<file path="config.mk">
export PLATFORM = ihp-sg13g2
export DESIGN_NAME = axi_slave
export DESIGN_NICKNAME = d
export VERILOG_FILES = /design/src/rtl/axi_pkg.sv /design/src/rtl/axi_slave_regfile.sv /design/src/rtl/axi_slave.sv
export SDC_FILE = /design/constraint.sdc
export NUM_CORES = 1
export LEC_CHECK = 0
export BUFFER_PORTS_ARGS = -buffer_cell sg13g2_buf_4
export CORE_ASPECT_RATIO = 1.25
export CORE_MARGIN = 24
export CORE_UTILIZATION = 58
export CTS_BUF_LIST = sg13g2_buf_8
export DETAILED_ROUTE_END_ITERATION = 10
export PLACE_DENSITY = 0.94
export SLEW_MARGIN = 20
export SYNTH_ARGS = -nofsm -noshare
export SYNTH_HDL_FRONTEND = slang
export SYNTH_SLANG_ARGS = --single-unit
</file>
<file path="constraint.sdc">
create_clock -name clk -period 1.43 [get_ports clk]
set_input_delay 0.143 -clock clk [delete_from_list [all_inputs] [get_ports clk]]
set_output_delay 0.143 -clock clk [all_outputs]
set_load 0.02 [all_outputs]
</file>
<file path="src/rtl/axi_pkg.sv">
// ----------------------------------------------------------------------------
// axi_pkg
// Shared widths, address map constants, response codes and FSM state types
// for the small AXI-style register slave and its storage sub-module.
// ----------------------------------------------------------------------------
package axi_pkg;

   localparam int ADDR_W   = 3;
   localparam int DATA_W   = 4;
   localparam int NUM_REGS = 7;   // writable registers live at addresses 0..6

   localparam logic [ADDR_W-1:0] ID_ADDR  = 3'd7;
   localparam logic [DATA_W-1:0] ID_VALUE = 4'hA;

   localparam logic RESP_OKAY = 1'b0;
   localparam logic RESP_ERR  = 1'b1;

   typedef enum logic [1:0] {
      W_IDLE      = 2'd0,
      W_WAIT_DATA = 2'd1,   // address captured, waiting for data
      W_WAIT_ADDR = 2'd2,   // data captured, waiting for address
      W_RESP      = 2'd3    // write committed, response pending
   } w_state_t;

   typedef enum logic {
      R_IDLE = 1'b0,
      R_DATA = 1'b1
   } r_state_t;

   // A write is refused when no byte is enabled or it targets the ID register.
   function automatic logic write_resp(input logic               strb,
                                       input logic [ADDR_W-1:0] addr);
      return (!strb || (addr == ID_ADDR)) ? RESP_ERR : RESP_OKAY;
   endfunction

endpackage

</file>
<file path="src/rtl/axi_slave_regfile.sv">
// ----------------------------------------------------------------------------
// axi_slave_regfile
// Seven 4-bit registers plus a constant ID register at the top address.
// One synchronous write port, one combinational read port.
//
// Ports:
//   clk    in   rising-edge clock
//   reset  in   async active-high reset, clears all registers
//   we     in   write enable (ignored for the ID address)
//   waddr  in   write address
//   wdata  in   write data
//   raddr  in   read address
//   rdata  out  read data (current contents, i.e. pre-write on a write edge)
// ----------------------------------------------------------------------------
module axi_slave_regfile
   import axi_pkg::*;
(
   input  logic              clk,
   input  logic              reset,
   input  logic              we,
   input  logic [ADDR_W-1:0] waddr,
   input  logic [DATA_W-1:0] wdata,
   input  logic [ADDR_W-1:0] raddr,
   output logic [DATA_W-1:0] rdata
);

   logic [DATA_W-1:0] mem [NUM_REGS];

   // NOTE: this storage is small enough to live in flops, so it is cleared by
   // reset; a RAM-mapped array would have to be left without a reset.
   // NOTE: state is updated with non-blocking assignments so every register
   // samples its inputs from before the edge.
   always_ff @(posedge clk or posedge reset) begin
      if (reset) begin
         for (int i = 0; i < NUM_REGS; i++) begin
            mem[i] <= '0;
         end
      end else if (we && (waddr != ID_ADDR)) begin
         mem[waddr] <= wdata;
      end
   end

   always_comb begin
      if (raddr == ID_ADDR) begin
         rdata = ID_VALUE;
      end else begin
         rdata = mem[raddr];
      end
   end

endmodule

</file>
<file path="src/rtl/axi_slave.sv">
// ----------------------------------------------------------------------------
// axi_slave
// Minimal AXI-style register slave: independent write address / write data
// channels with a write response, and a read address channel with read data.
// Write and read paths run concurrently.
//
// Ports:
//   clk, reset                       clock, async active-high reset
//   wa_valid/wa_addr/wa_ready        write address channel
//   wd_valid/wd_data/wd_strb/wd_ready write data channel
//   b_valid/b_response/b_ready       write response channel
//   ra_valid/ra_addr/ra_ready        read address channel
//   rd_valid/rd_data/rd_response/rd_ready read data channel
// ----------------------------------------------------------------------------
module axi_slave
   import axi_pkg::*;
(
   input  logic              clk,
   input  logic              reset,
   input  logic              wa_valid,
   input  logic [ADDR_W-1:0] wa_addr,
   output logic              wa_ready,
   input  logic              wd_valid,
   input  logic [DATA_W-1:0] wd_data,
   input  logic              wd_strb,
   output logic              wd_ready,
   output logic              b_valid,
   output logic              b_response,
   input  logic              b_ready,
   input  logic              ra_valid,
   input  logic [ADDR_W-1:0] ra_addr,
   output logic              ra_ready,
   output logic              rd_valid,
   output logic [DATA_W-1:0] rd_data,
   output logic              rd_response,
   input  logic              rd_ready
);

   // ---------------------------------------------------------------- write --
   w_state_t          w_state, w_next;
   logic [ADDR_W-1:0] cap_addr;
   logic [DATA_W-1:0] cap_data;
   logic              cap_strb;
   logic              b_resp_q;
   logic              wa_hs, wd_hs, commit;
   logic [ADDR_W-1:0] eff_addr;
   logic [DATA_W-1:0] eff_data;
   logic              eff_strb;

   assign wa_hs = wa_valid && wa_ready;
   assign wd_hs = wd_valid && wd_ready;

   // The commit edge may coincide with the last handshake, so use the live
   // channel value for whichever half arrives on that edge.
   assign eff_addr = wa_hs ? wa_addr : cap_addr;
   assign eff_data = wd_hs ? wd_data : cap_data;
   assign eff_strb = wd_hs ? wd_strb : cap_strb;

   // NOTE: every signal driven here gets a default first, so no path through
   // the case leaves it unassigned and no latch is inferred.
   always_comb begin
      w_next   = w_state;
      wa_ready = 1'b0;
      wd_ready = 1'b0;
      b_valid  = 1'b0;
      unique case (w_state)
         W_IDLE: begin
            wa_ready = 1'b1;
            wd_ready = 1'b1;
            if (wa_valid && wd_valid) begin
               w_next = W_RESP;
            end else if (wa_valid) begin
               w_next = W_WAIT_DATA;
            end else if (wd_valid) begin
               w_next = W_WAIT_ADDR;
            end
         end
         W_WAIT_DATA: begin
            wd_ready = 1'b1;
            if (wd_valid) begin
               w_next = W_RESP;
            end
         end
         W_WAIT_ADDR: begin
            wa_ready = 1'b1;
            if (wa_valid) begin
               w_next = W_RESP;
            end
         end
         W_RESP: begin
            b_valid = 1'b1;
            if (b_ready) begin
               w_next = W_IDLE;
            end
         end
         default: w_next = W_IDLE;
      endcase
   end

   assign commit = (w_next == W_RESP) && (w_state != W_RESP);

   always_ff @(posedge clk or posedge reset) begin
      if (reset) begin
         w_state  <= W_IDLE;
         cap_addr <= '0;
         cap_data <= '0;
         cap_strb <= 1'b0;
         b_resp_q <= RESP_OKAY;
      end else begin
         w_state <= w_next;
         if (wa_hs) begin
            cap_addr <= wa_addr;
         end
         if (wd_hs) begin
            cap_data <= wd_data;
            cap_strb <= wd_strb;
         end
         if (commit) begin
            b_resp_q <= write_resp(eff_strb, eff_addr);
         end
      end
   end

   assign b_response = b_resp_q;

   // ----------------------------------------------------------------- read --
   r_state_t          r_state, r_next;
   logic [DATA_W-1:0] rd_data_q;
   logic [DATA_W-1:0] rf_rdata;
   logic              ra_hs;

   assign ra_ready = (r_state == R_IDLE);
   assign rd_valid = (r_state == R_DATA);
   assign ra_hs    = ra_valid && ra_ready;

   always_comb begin
      r_next = r_state;
      unique case (r_state)
         R_IDLE:  if (ra_valid) r_next = R_DATA;
         R_DATA:  if (rd_ready) r_next = R_IDLE;
         default: r_next = R_IDLE;
      endcase
   end

   // The register file read port is combinational on current contents, so a
   // read captured on a commit edge returns the value from before the write.
   always_ff @(posedge clk or posedge reset) begin
      if (reset) begin
         r_state   <= R_IDLE;
         rd_data_q <= '0;
      end else begin
         r_state <= r_next;
         if (ra_hs) begin
            rd_data_q <= rf_rdata;
         end
      end
   end

   assign rd_data     = rd_data_q;
   assign rd_response = RESP_OKAY;

   // -------------------------------------------------------------- storage --
   axi_slave_regfile u_regfile (
      .clk   (clk),
      .reset (reset),
      .we    (commit && eff_strb),
      .waddr (eff_addr),
      .wdata (eff_data),
      .raddr (ra_addr),
      .rdata (rf_rdata)
   );

endmodule

</file>
==> results of run 1 <==
-- worst min-delay path by stage --
stage                  to       start
6_report       w_state[1]     b_ready
5_1_grt        w_state[0]     b_ready
4_1_cts        w_state[0]     b_ready
3_5_place_dp   rd_data[2]  rd_data[2]
3_3_place_gp   rd_data[0]  rd_data[0]
2_1_floorplan  w_state[1]     b_ready
-- timing repair --
item	in CTS	in global routing
resized for setup	0	1
hold endpoints to repair	0	0
setup endpoints to repair	0	1
hold buffers	0	0
-- metal layers --
metal,routed length [um],up-vias,part of all wire,GRT usage
Metal5,0,-,0,0
Metal4,329,0,0.053,0.002787
Metal2,3424,645,0.55,0.1488
Metal3,2496,49,0.40,0.07696
Metal1,-,713,-,-
-- registers in the layout, summed over array words and instances, names as in the netlist --
name / count
cap_strb: 1
cap_data: 4
cap_addr: 3
b_response: 1
w_state: 2
rd_valid: 1
u_regfile.mem: 28
rd_data: 4
-- layout make-up --
type                            instances  area, sq um  share of cell area
Inverter                                7        38.10            0.008696
Sequential cell                        44         2156              0.4919
Tie cell                                1        7.258            0.001656
Timing Repair Buffer                   39        482.6              0.1101
Clock inverter                          4        21.77            0.004969
Multi-Input combinational cell        107         1464              0.3342
Clock buffer                            9        212.3             0.04845
-- per-stage QoR --
step,instance area (sq um),util,total power [mW]
after floorplan,3729,-,3.242
after global placement,4144,0.6665,3.517
after detailed placement,4144,0.6665,3.590
after CTS,4378,0.7041,4.369
after global routing,4382,0.7047,4.546
final,4382,0.7047,4.346
-- cell usage in the layout, fill, tap and decap left out, drive strengths merged, types with 6 or more instances in the layout --
master / instances
a21oi: 11
a22oi: 6
buf: 48
dfrbpq: 44
inv: 11
mux2: 39
nand2: 13
nor2: 6
-- power by group --
group          internal, mW  switching [mW]  total (mW)
clock network         0.470           0.304       0.774
logic                 0.546           0.443       0.988
registers              2.39           0.195        2.58
-- kinds of logic (layout without fill, tap and decap cells) --
group | count (synthesis) | in the layout | share of synthesized area
AND/OR/NAND/NOR | 40 | 40 | 0.09490
multiplexers | 43 | 43 | 0.2331
other | 1 | 1 | 0.001947
flip-flops | 44 | 44 | 0.5781
AO/OA/AOI/OAI | 24 | 24 | 0.06369
buffers and inverters | 16 | 59 | 0.02823
==> impl_metrics.yaml, run 1 <==
pwr:
  peakVddDrop_uv: 7644
  p_leak_nw: 150.5
  power_density_nw_per_um2: 991.9
yosys:
  yosys_warnings: 1
  synth_top_cell_by_area: "dfrbpq_1"
  synth.most_common_cell: "dfrbpq_1"
  netlist_area_sq_um: 3729
  yosys-top-cells-area: "dfrbpq_1 58%, mux2_1 17%, mux4_1 4.1%"
  avgSynthCellArea_sq_um: 22.19
  netlist_instances: 168
  ys.flop_type: "dfrbpq_1"
  synth.yosys.seq_area_share: 0.5781
  ys_seq_elements: 44
  yosys-top-cells-count: "44 x dfrbpq_1, 34 x mux2_1, 11 x a21oi_1"
  synth_top_area_frac: 0.5781
  synth_nets: 186
  synth.distinct_cells: 23
timing:
  fin_tns_setup_ns: 0
  finalCriticalPeriod_ns: 1.313
  drv_fanout: 0
  worst_hold_slack_ns: 0.1236
  rsz0062_at_grt: "false"
  final.period_utilization: 0.9181
  timing.slew.headroom: 0.8629
  tightest_slew_ns: 0.3437
  finalHoldViolCount: 0
  worst_clock_skew_ns: 0.004270
  setup_viol: 0
  fmax_ghz: 0.7617
  slew_viol_final: 0
  worst_slack_ns: 0.1172
cts:
  clk_latency_ns: 0.17
  clockBufferDepth: 2
  numCtsBuffers: 9
  path_clk_slew_ns: 0.03
  cts_tree: "done"
  clkSinkCount: 44
  root_buffer: "buf_8"
  postCtsSetupBuffers: 0
  htree_levels: 3
placed_design:
  place_ws_ns: 0.09111
  dp.cells: 198
  port_buffers: 27
  hpwl_mm: 5.095
  gp_congestion: 0.5525
final_layout:
  nNetsFinal: 227
  area_delta_synth_final_pct: 17.52
  fin_cells: 211
  drive_above_1_share: 0.2322
  nFillCells: 264
  n_antenna_cell: 0
setup_path:
  reg2reg_from: "w_state[0]"
  r2r_setup_slack_ns: 0.12
  cp_slowest_cell: "a221oi_1"
  worstSetupPathDepth: 5
  cp_num_buf_inv: 0
  arrival_ns: 1.36
  worstSetupEndpoint: "u_regfile.mem[4]"
  rr_endpoint: "u_regfile.mem[4]"
  cp_cell_sequence: "nor2b_2 -> a22oi_1 -> a221oi_1 -> nand2_2 -> mux2_1"
  cp.required_ns: 1.48
  reg2reg_depth: 5
  end_kind: "register"
  critPathLaunch: "w_state[0]"
  cp_top_family: "compound AO/OA/AOI/OAI gates"
  cpPeakStageDelay_ns: 0.35
  critPathMaxFanout: 6
  start_kind: "register"
  path_class: "reg -> reg"
floorplan:
  die_h_um: 137.6
  initial_core_util: 0.5996
  row_count: 23
  n_tap_cell: 0
  core_area_sq_um: 6218
  fp.dieArea_sq_um: 16480
  io_pins: 29
  die_w_um: 119.7
run:
  maxCapViolations: 0
drt:
  dr.pass1.iters: 4
  drt_iter0_drc: 91
  wire_per_inst_um: 29.62
  vias: 1407
  drt_wl_total_mm: 6.250
  drcViolationCount: 0
  viasPerCell: 6.668
  drtAntennaViolNets: 0
global_route:
  grt.total_usage: 0.05520
  grt_pass1_vias: 1479
  grt_overflow: 0
  grt_max_degree: 9
  grt_antenna_before_repair: 0
  grt_pass1_wl_mm: 9.835
hold_path:
  hp-class: "in -> reg"
  min_delay_path_depth: 2
run_status:
  status: "finished, final reports clean"
Power figures use the tool's default switching activity.
==> run 2: changes to the inputs <==
--- a/config.mk
+++ b/config.mk
@@ -6,12 +6,14 @@
 export NUM_CORES = 1
 export LEC_CHECK = 0
 export BUFFER_PORTS_ARGS = -buffer_cell sg13g2_buf_4
-export CORE_ASPECT_RATIO = 1.25
+export CORE_ASPECT_RATIO = 0.6
 export CORE_MARGIN = 24
 export CORE_UTILIZATION = 58
 export CTS_BUF_LIST = sg13g2_buf_8
 export DETAILED_ROUTE_END_ITERATION = 10
+export GPL_TIMING_DRIVEN = 0
 export PLACE_DENSITY = 0.94
+export SKIP_LAST_GASP = 1
 export SLEW_MARGIN = 20
 export SYNTH_ARGS = -nofsm -noshare
 export SYNTH_HDL_FRONTEND = slang
==> impl_metrics.yaml, run 2 (synthesized netlist as in run 1, its figures left out) <==
global_route:
  gr-max-usage-layer: "Metal2"
  grt_overflow: 0
  grt_pass1_vias: 1575
  metal2_usage: 0.1511
  grt_antenna_before_repair: 0
  grtUsagemetal3: 0.09125
  metal4_usage: 0.001081
  grt.total_usage: 0.05902
  grt_max_degree: 9
  grt_pass1_wl_mm: 10.81
timing:
  fin_tns_setup_ns: 0
  worst_slack_ns: 0.06785
  finalCriticalPeriod_ns: 1.362
  timing.slew.headroom: 0.9019
  final.period_utilization: 0.9526
  tightest_slew_ns: 0.2459
  drv_fanout: 0
  finalHoldViolCount: 0
  slew_viol_final: 0
  setup_viol: 0
  worst_clock_skew_ns: 0.002407
  fmax_ghz: 0.7341
  worst_hold_slack_ns: 0.1259
  rsz0062_at_grt: "true"
setup_path:
  start_kind: "register"
  r2r_setup_slack_ns: 0.07
  cp.required_ns: 1.48
  reg2reg_depth: 5
  end_kind: "register"
  path_class: "reg -> reg"
  critPathMaxFanout: 7
  rr_endpoint: "u_regfile.mem[11]"
  arrival_ns: 1.41
  reg2reg_from: "w_state[1]"
cts:
  path_clk_slew_ns: 0.03
  cts_tree: "done"
  htree_levels: 3
  clkSinkCount: 44
  root_buffer: "buf_8"
  clk_latency_ns: 0.17
  holdBufCountCts: 0
  numCtsBuffers: 9
  clockBufferDepth: 2
drt:
  wire_per_inst_um: 31.79
  dr.pass1.iters: 4
  drtAntennaViolNets: 0
  drcViolationCount: 0
  drt_iter0_drc: 132
  drt_wl_total_mm: 6.931
  viasPerCell: 6.596
  vias: 1438
hold_path:
  hold_path.startpoint: "b_ready"
  hp-class: "in -> reg"
  min_to: "w_state[0]"
  min_delay_path_depth: 2
floorplan:
  initial_core_util: 0.6372
  die_h_um: 110.1
  core_area_sq_um: 5851
  io_pins: 29
  die_w_um: 151.5
  row_count: 15
  n_tap_cell: 0
  fp.dieArea_sq_um: 16680
pwr:
  peakVddDrop_uv: 5792
  finalPower_mw: 4.391
  power_density_nw_per_um2: 993.6
  p_leak_nw: 127.6
final_layout:
  fin_area_sq_um: 4420
  mostFrequentLayoutCells: "44 x dfrbpq_1, 34 x mux2_1, 25 x buf_4, 18 x buf_1"
  fin_util: 0.7553
  area_delta_synth_final_pct: 18.54
  n_antenna_cell: 0
  final_common_cell: "dfrbpq_1"
  largest_reg_flops: 28
  nNetsFinal: 234
  fin_cells: 218
  drive_above_1_share: 0.2202
  regMostFlops: "u_regfile.mem"
placed_design:
  hpwl_mm: 5.474
  place_area_sq_um: 4171
  dp.cells: 204
  place_ws_ns: -0.08540
  port_buffers: 25
  gp_congestion: 0.4783
run_status:
  status: "finished, final reports clean"
run:
  maxCapViolations: 0
==> run 2: cell types whose count changed in the layout (fill, tap and decap cells not counted) <==
cell   change
buf_4      -2
buf_1      +8
buf_2      +1
==> run 2: routing by layer <==
layer / up-vias / routed length, um
Metal3: 39 / 2964
Metal5: - / 36
Metal1: 724 / -
Metal2: 672 / 3727
Metal4: 3 / 202
==> run 2: how the worst max path moves through the flow <==
stage               start                end  slack, ns
2_1_floorplan  w_state[1]  u_regfile.mem[20]       0.27
3_3_place_gp     wd_valid  u_regfile.mem[14]       0.03
3_5_place_dp     wa_valid  u_regfile.mem[12]      -0.09
4_1_cts        w_state[0]  u_regfile.mem[14]       0.07
5_1_grt        w_state[1]  u_regfile.mem[10]      -0.05
6_report       w_state[1]  u_regfile.mem[11]       0.07
==> run 2: where the power goes <==
group | internal [mW] | switching, mW
combinational | 0.566 | 0.477
sequential | 2.39 | 0.187
clock | 0.470 | 0.303
total | 3.42 | 0.967
==> run 2: final cells by class <==
cell class                 instances  area [sq um]
buffer                             9         67.13
clock buffer                       9         212.3
clock inverter                     4         21.77
fill                             218          1432
inverter                           7         38.10
multi-input combinational        107          1464
sequential                        44          2156
tie                                1         7.258
timing repair buffer              37         453.6
==> run 2: repair_timing <==
item,4_1_cts,5_1_grt
setup buffers,1,0
gates resized for setup,0,2
pin swaps,1,0
setup endpoints to repair,9,28
==> run 2: critical path: stages, from the launching register on <==
cell	delay [ns]
dfrbpq_1	0.20
nor2b_2	0.20
nand3_1	0.20
a21oi_1	0.20
nand2_1	0.25
mux2_1	0.19
==> run 3: changes to the inputs <==
--- a/config.mk
+++ b/config.mk
@@ -11,7 +11,6 @@
 export CORE_UTILIZATION = 58
 export CTS_BUF_LIST = sg13g2_buf_8
 export DETAILED_ROUTE_END_ITERATION = 10
-export GPL_TIMING_DRIVEN = 0
 export PLACE_DENSITY = 0.94
 export SKIP_LAST_GASP = 1
 export SLEW_MARGIN = 20
==> constraint.sdc (replaced) <==
create_clock -name clk -period 1.43 [get_ports clk]
set_input_delay 0.2145 -clock clk [delete_from_list [all_inputs] [get_ports clk]]
set_output_delay 0.2145 -clock clk [all_outputs]
set_load 0.02 [all_outputs]
==> impl_metrics.yaml, run 3 (synthesized netlist as in run 1, its figures left out) <==
run_status:
  status: "finished, final reports clean"
setup_path:
  critPathMaxFanout: 6
  reg2reg_depth: 5
  worstSetupPathDepth: 5
  cpMostUsedCell: "mux2_1"
  end_kind: "register"
  cp_top_family: "multiplexers"
  cpPeakStageDelay_ns: 0.25
  arrival_ns: 1.37
  path_class: "reg -> reg"
  cp_num_buf_inv: 0
  cp.required_ns: 1.48
  start_kind: "register"
  cp_slowest_cell: "nand2_1"
  cp_cell_sequence: "nor2b_2 -> mux2_1 -> a21oi_1 -> nand2_1 -> mux2_1"
run:
  maxCapViolations: 0
cts:
  postCtsSetupBuffers: 0
  holdBufCountCts: 0
  clockBufferDepth: 2
  clkSinkCount: 44
  cts_tree: "done"
  numCtsBuffers: 9
  cts.repair.resized: 0
  path_clk_slew_ns: 0.03
  htree_levels: 3
  clk_latency_ns: 0.17
  root_buffer: "buf_8"
pwr:
  swShare: 0.2242
  p_int_mw: 3.409
  p_leak_nw: 131.8
  finalPower_mw: 4.394
  pwr-share-seq: 0.590
  p_comb_frac: 0.233
  switching_power_mw: 0.9849
  peakVddDrop_uv: 16540
  clkPwrFrac: 0.177
  power_density_nw_per_um2: 995.7
floorplan:
  die_h_um: 110.1
  core_area_sq_um: 5851
  row_count: 15
  fp.dieArea_sq_um: 16680
  io_pins: 29
  initial_core_util: 0.6372
  n_tap_cell: 0
  die_w_um: 151.5
timing:
  fmax_ghz: 0.7577
  timing.slew.headroom: 0.9138
  worst_clock_skew_ns: 0.001832
  final.period_utilization: 0.9230
  finalCriticalPeriod_ns: 1.320
  slew_viol_final: 0
  rsz0062_at_grt: "false"
  tightest_slew_ns: 0.2162
  finalHoldViolCount: 0
  drv_fanout: 0
  setup_viol: 0
final_layout:
  multi_input_area_sq_um: 1464
  fin_area_sq_um: 4413
  regMostFlops: "u_regfile.mem"
  n_antenna_cell: 0
  regArea_sq_um: 2156
  drive_above_1_share: 0.2383
  mostFrequentLayoutCells: "44 x dfrbpq_1, 34 x mux2_1, 28 x buf_4"
  area_delta_synth_final_pct: 18.35
  final_common_cell: "dfrbpq_1"
  largest_reg_flops: 28
  nNetsFinal: 230
  nFillCells: 200
drt:
  wire_per_inst_um: 32.94
  drtAntennaViolNets: 0
  vias: 1451
  dr.pass1.iters: 4
  viasPerCell: 6.780
  drcViolationCount: 0
  drt_wl_total_mm: 7.050
  drt_iter0_drc: 165
global_route:
  grt_antenna_before_repair: 0
  grt_pass1_wl_mm: 11.40
  grt.total_usage: 0.06143
  grt_max_degree: 9
  grt_overflow: 0
  grt_pass1_vias: 1598
placed_design:
  hpwl_mm: 5.694
  port_buffers: 27
  place_area_sq_um: 4175
  gp_congestion: 0.4781
hold_path:
  hp-class: "in -> reg"
  min_delay_path_depth: 2
[run 3: metal layers]
metal	vias up	wire length (um)	share of wire	GRT usage
Metal1	719	-	-	-
Metal5	-	0	0	0
Metal3	40	3235	0.46	0.09971
Metal4	0	172	0.024	0
Metal2	692	3642	0.52	0.1522
[run 3: worst paths after layout]
kind / startpoint / to / slack (ns)
setup / recovery: w_state[0] / u_regfile.mem[3] / 0.11
min in group asynchronous: reset / cap_addr[1] / 0.41
hold reg to reg: rd_data[1] / rd_data[1] / 0.31
hold / removal: b_ready / w_state[0] / 0.20
max in group asynchronous: reset / w_state[0] / 0.67
setup reg to reg: w_state[0] / u_regfile.mem[3] / 0.11
[run 3: area by class of cell]
type | count | area share
timing repair buffer | 42 | 0.1164
inverter | 7 | 0.008635
multi-input combinational | 107 | 0.3318
clock buffer | 9 | 0.04811
clock inverter | 4 | 0.004934
tie | 1 | 0.001645
sequential | 44 | 0.4885
[run 3: through the flow]
| step | hold WS [ns] | std cells | setup TNS [ns] | setup WS (ns) | utilization |
|---|---|---|---|---|---|
| 2_1_floorplan | 0.2879 | 168 | 0 | 0.2059 | - |
| 3_3_place_gp | 0.2831 | 201 | 0 | 0.08832 | 0.7135 |
| 3_5_place_dp | 0.2856 | 201 | -0.03105 | -0.01022 | 0.7135 |
| 4_1_cts | 0.1886 | 214 | 0 | 0.1005 | 0.7535 |
| 5_1_grt | 0.1929 | 214 | 0 | 0.01669 | 0.7541 |
| 6_report | 0.1974 | 214 | 0 | 0.1102 | 0.7541 |
[run 3: power by group through the flow]
stage / Clock, mW / Sequential, mW / Combinational (mW)
floorplan: 0 / 2.55 / 0.688
global placement: 0 / 2.59 / 0.961
detailed placement: 0 / 2.61 / 1.01
CTS: 0.786 / 2.59 / 1.02
global route: 0.846 / 2.64 / 1.11
finish: 0.780 / 2.59 / 1.02
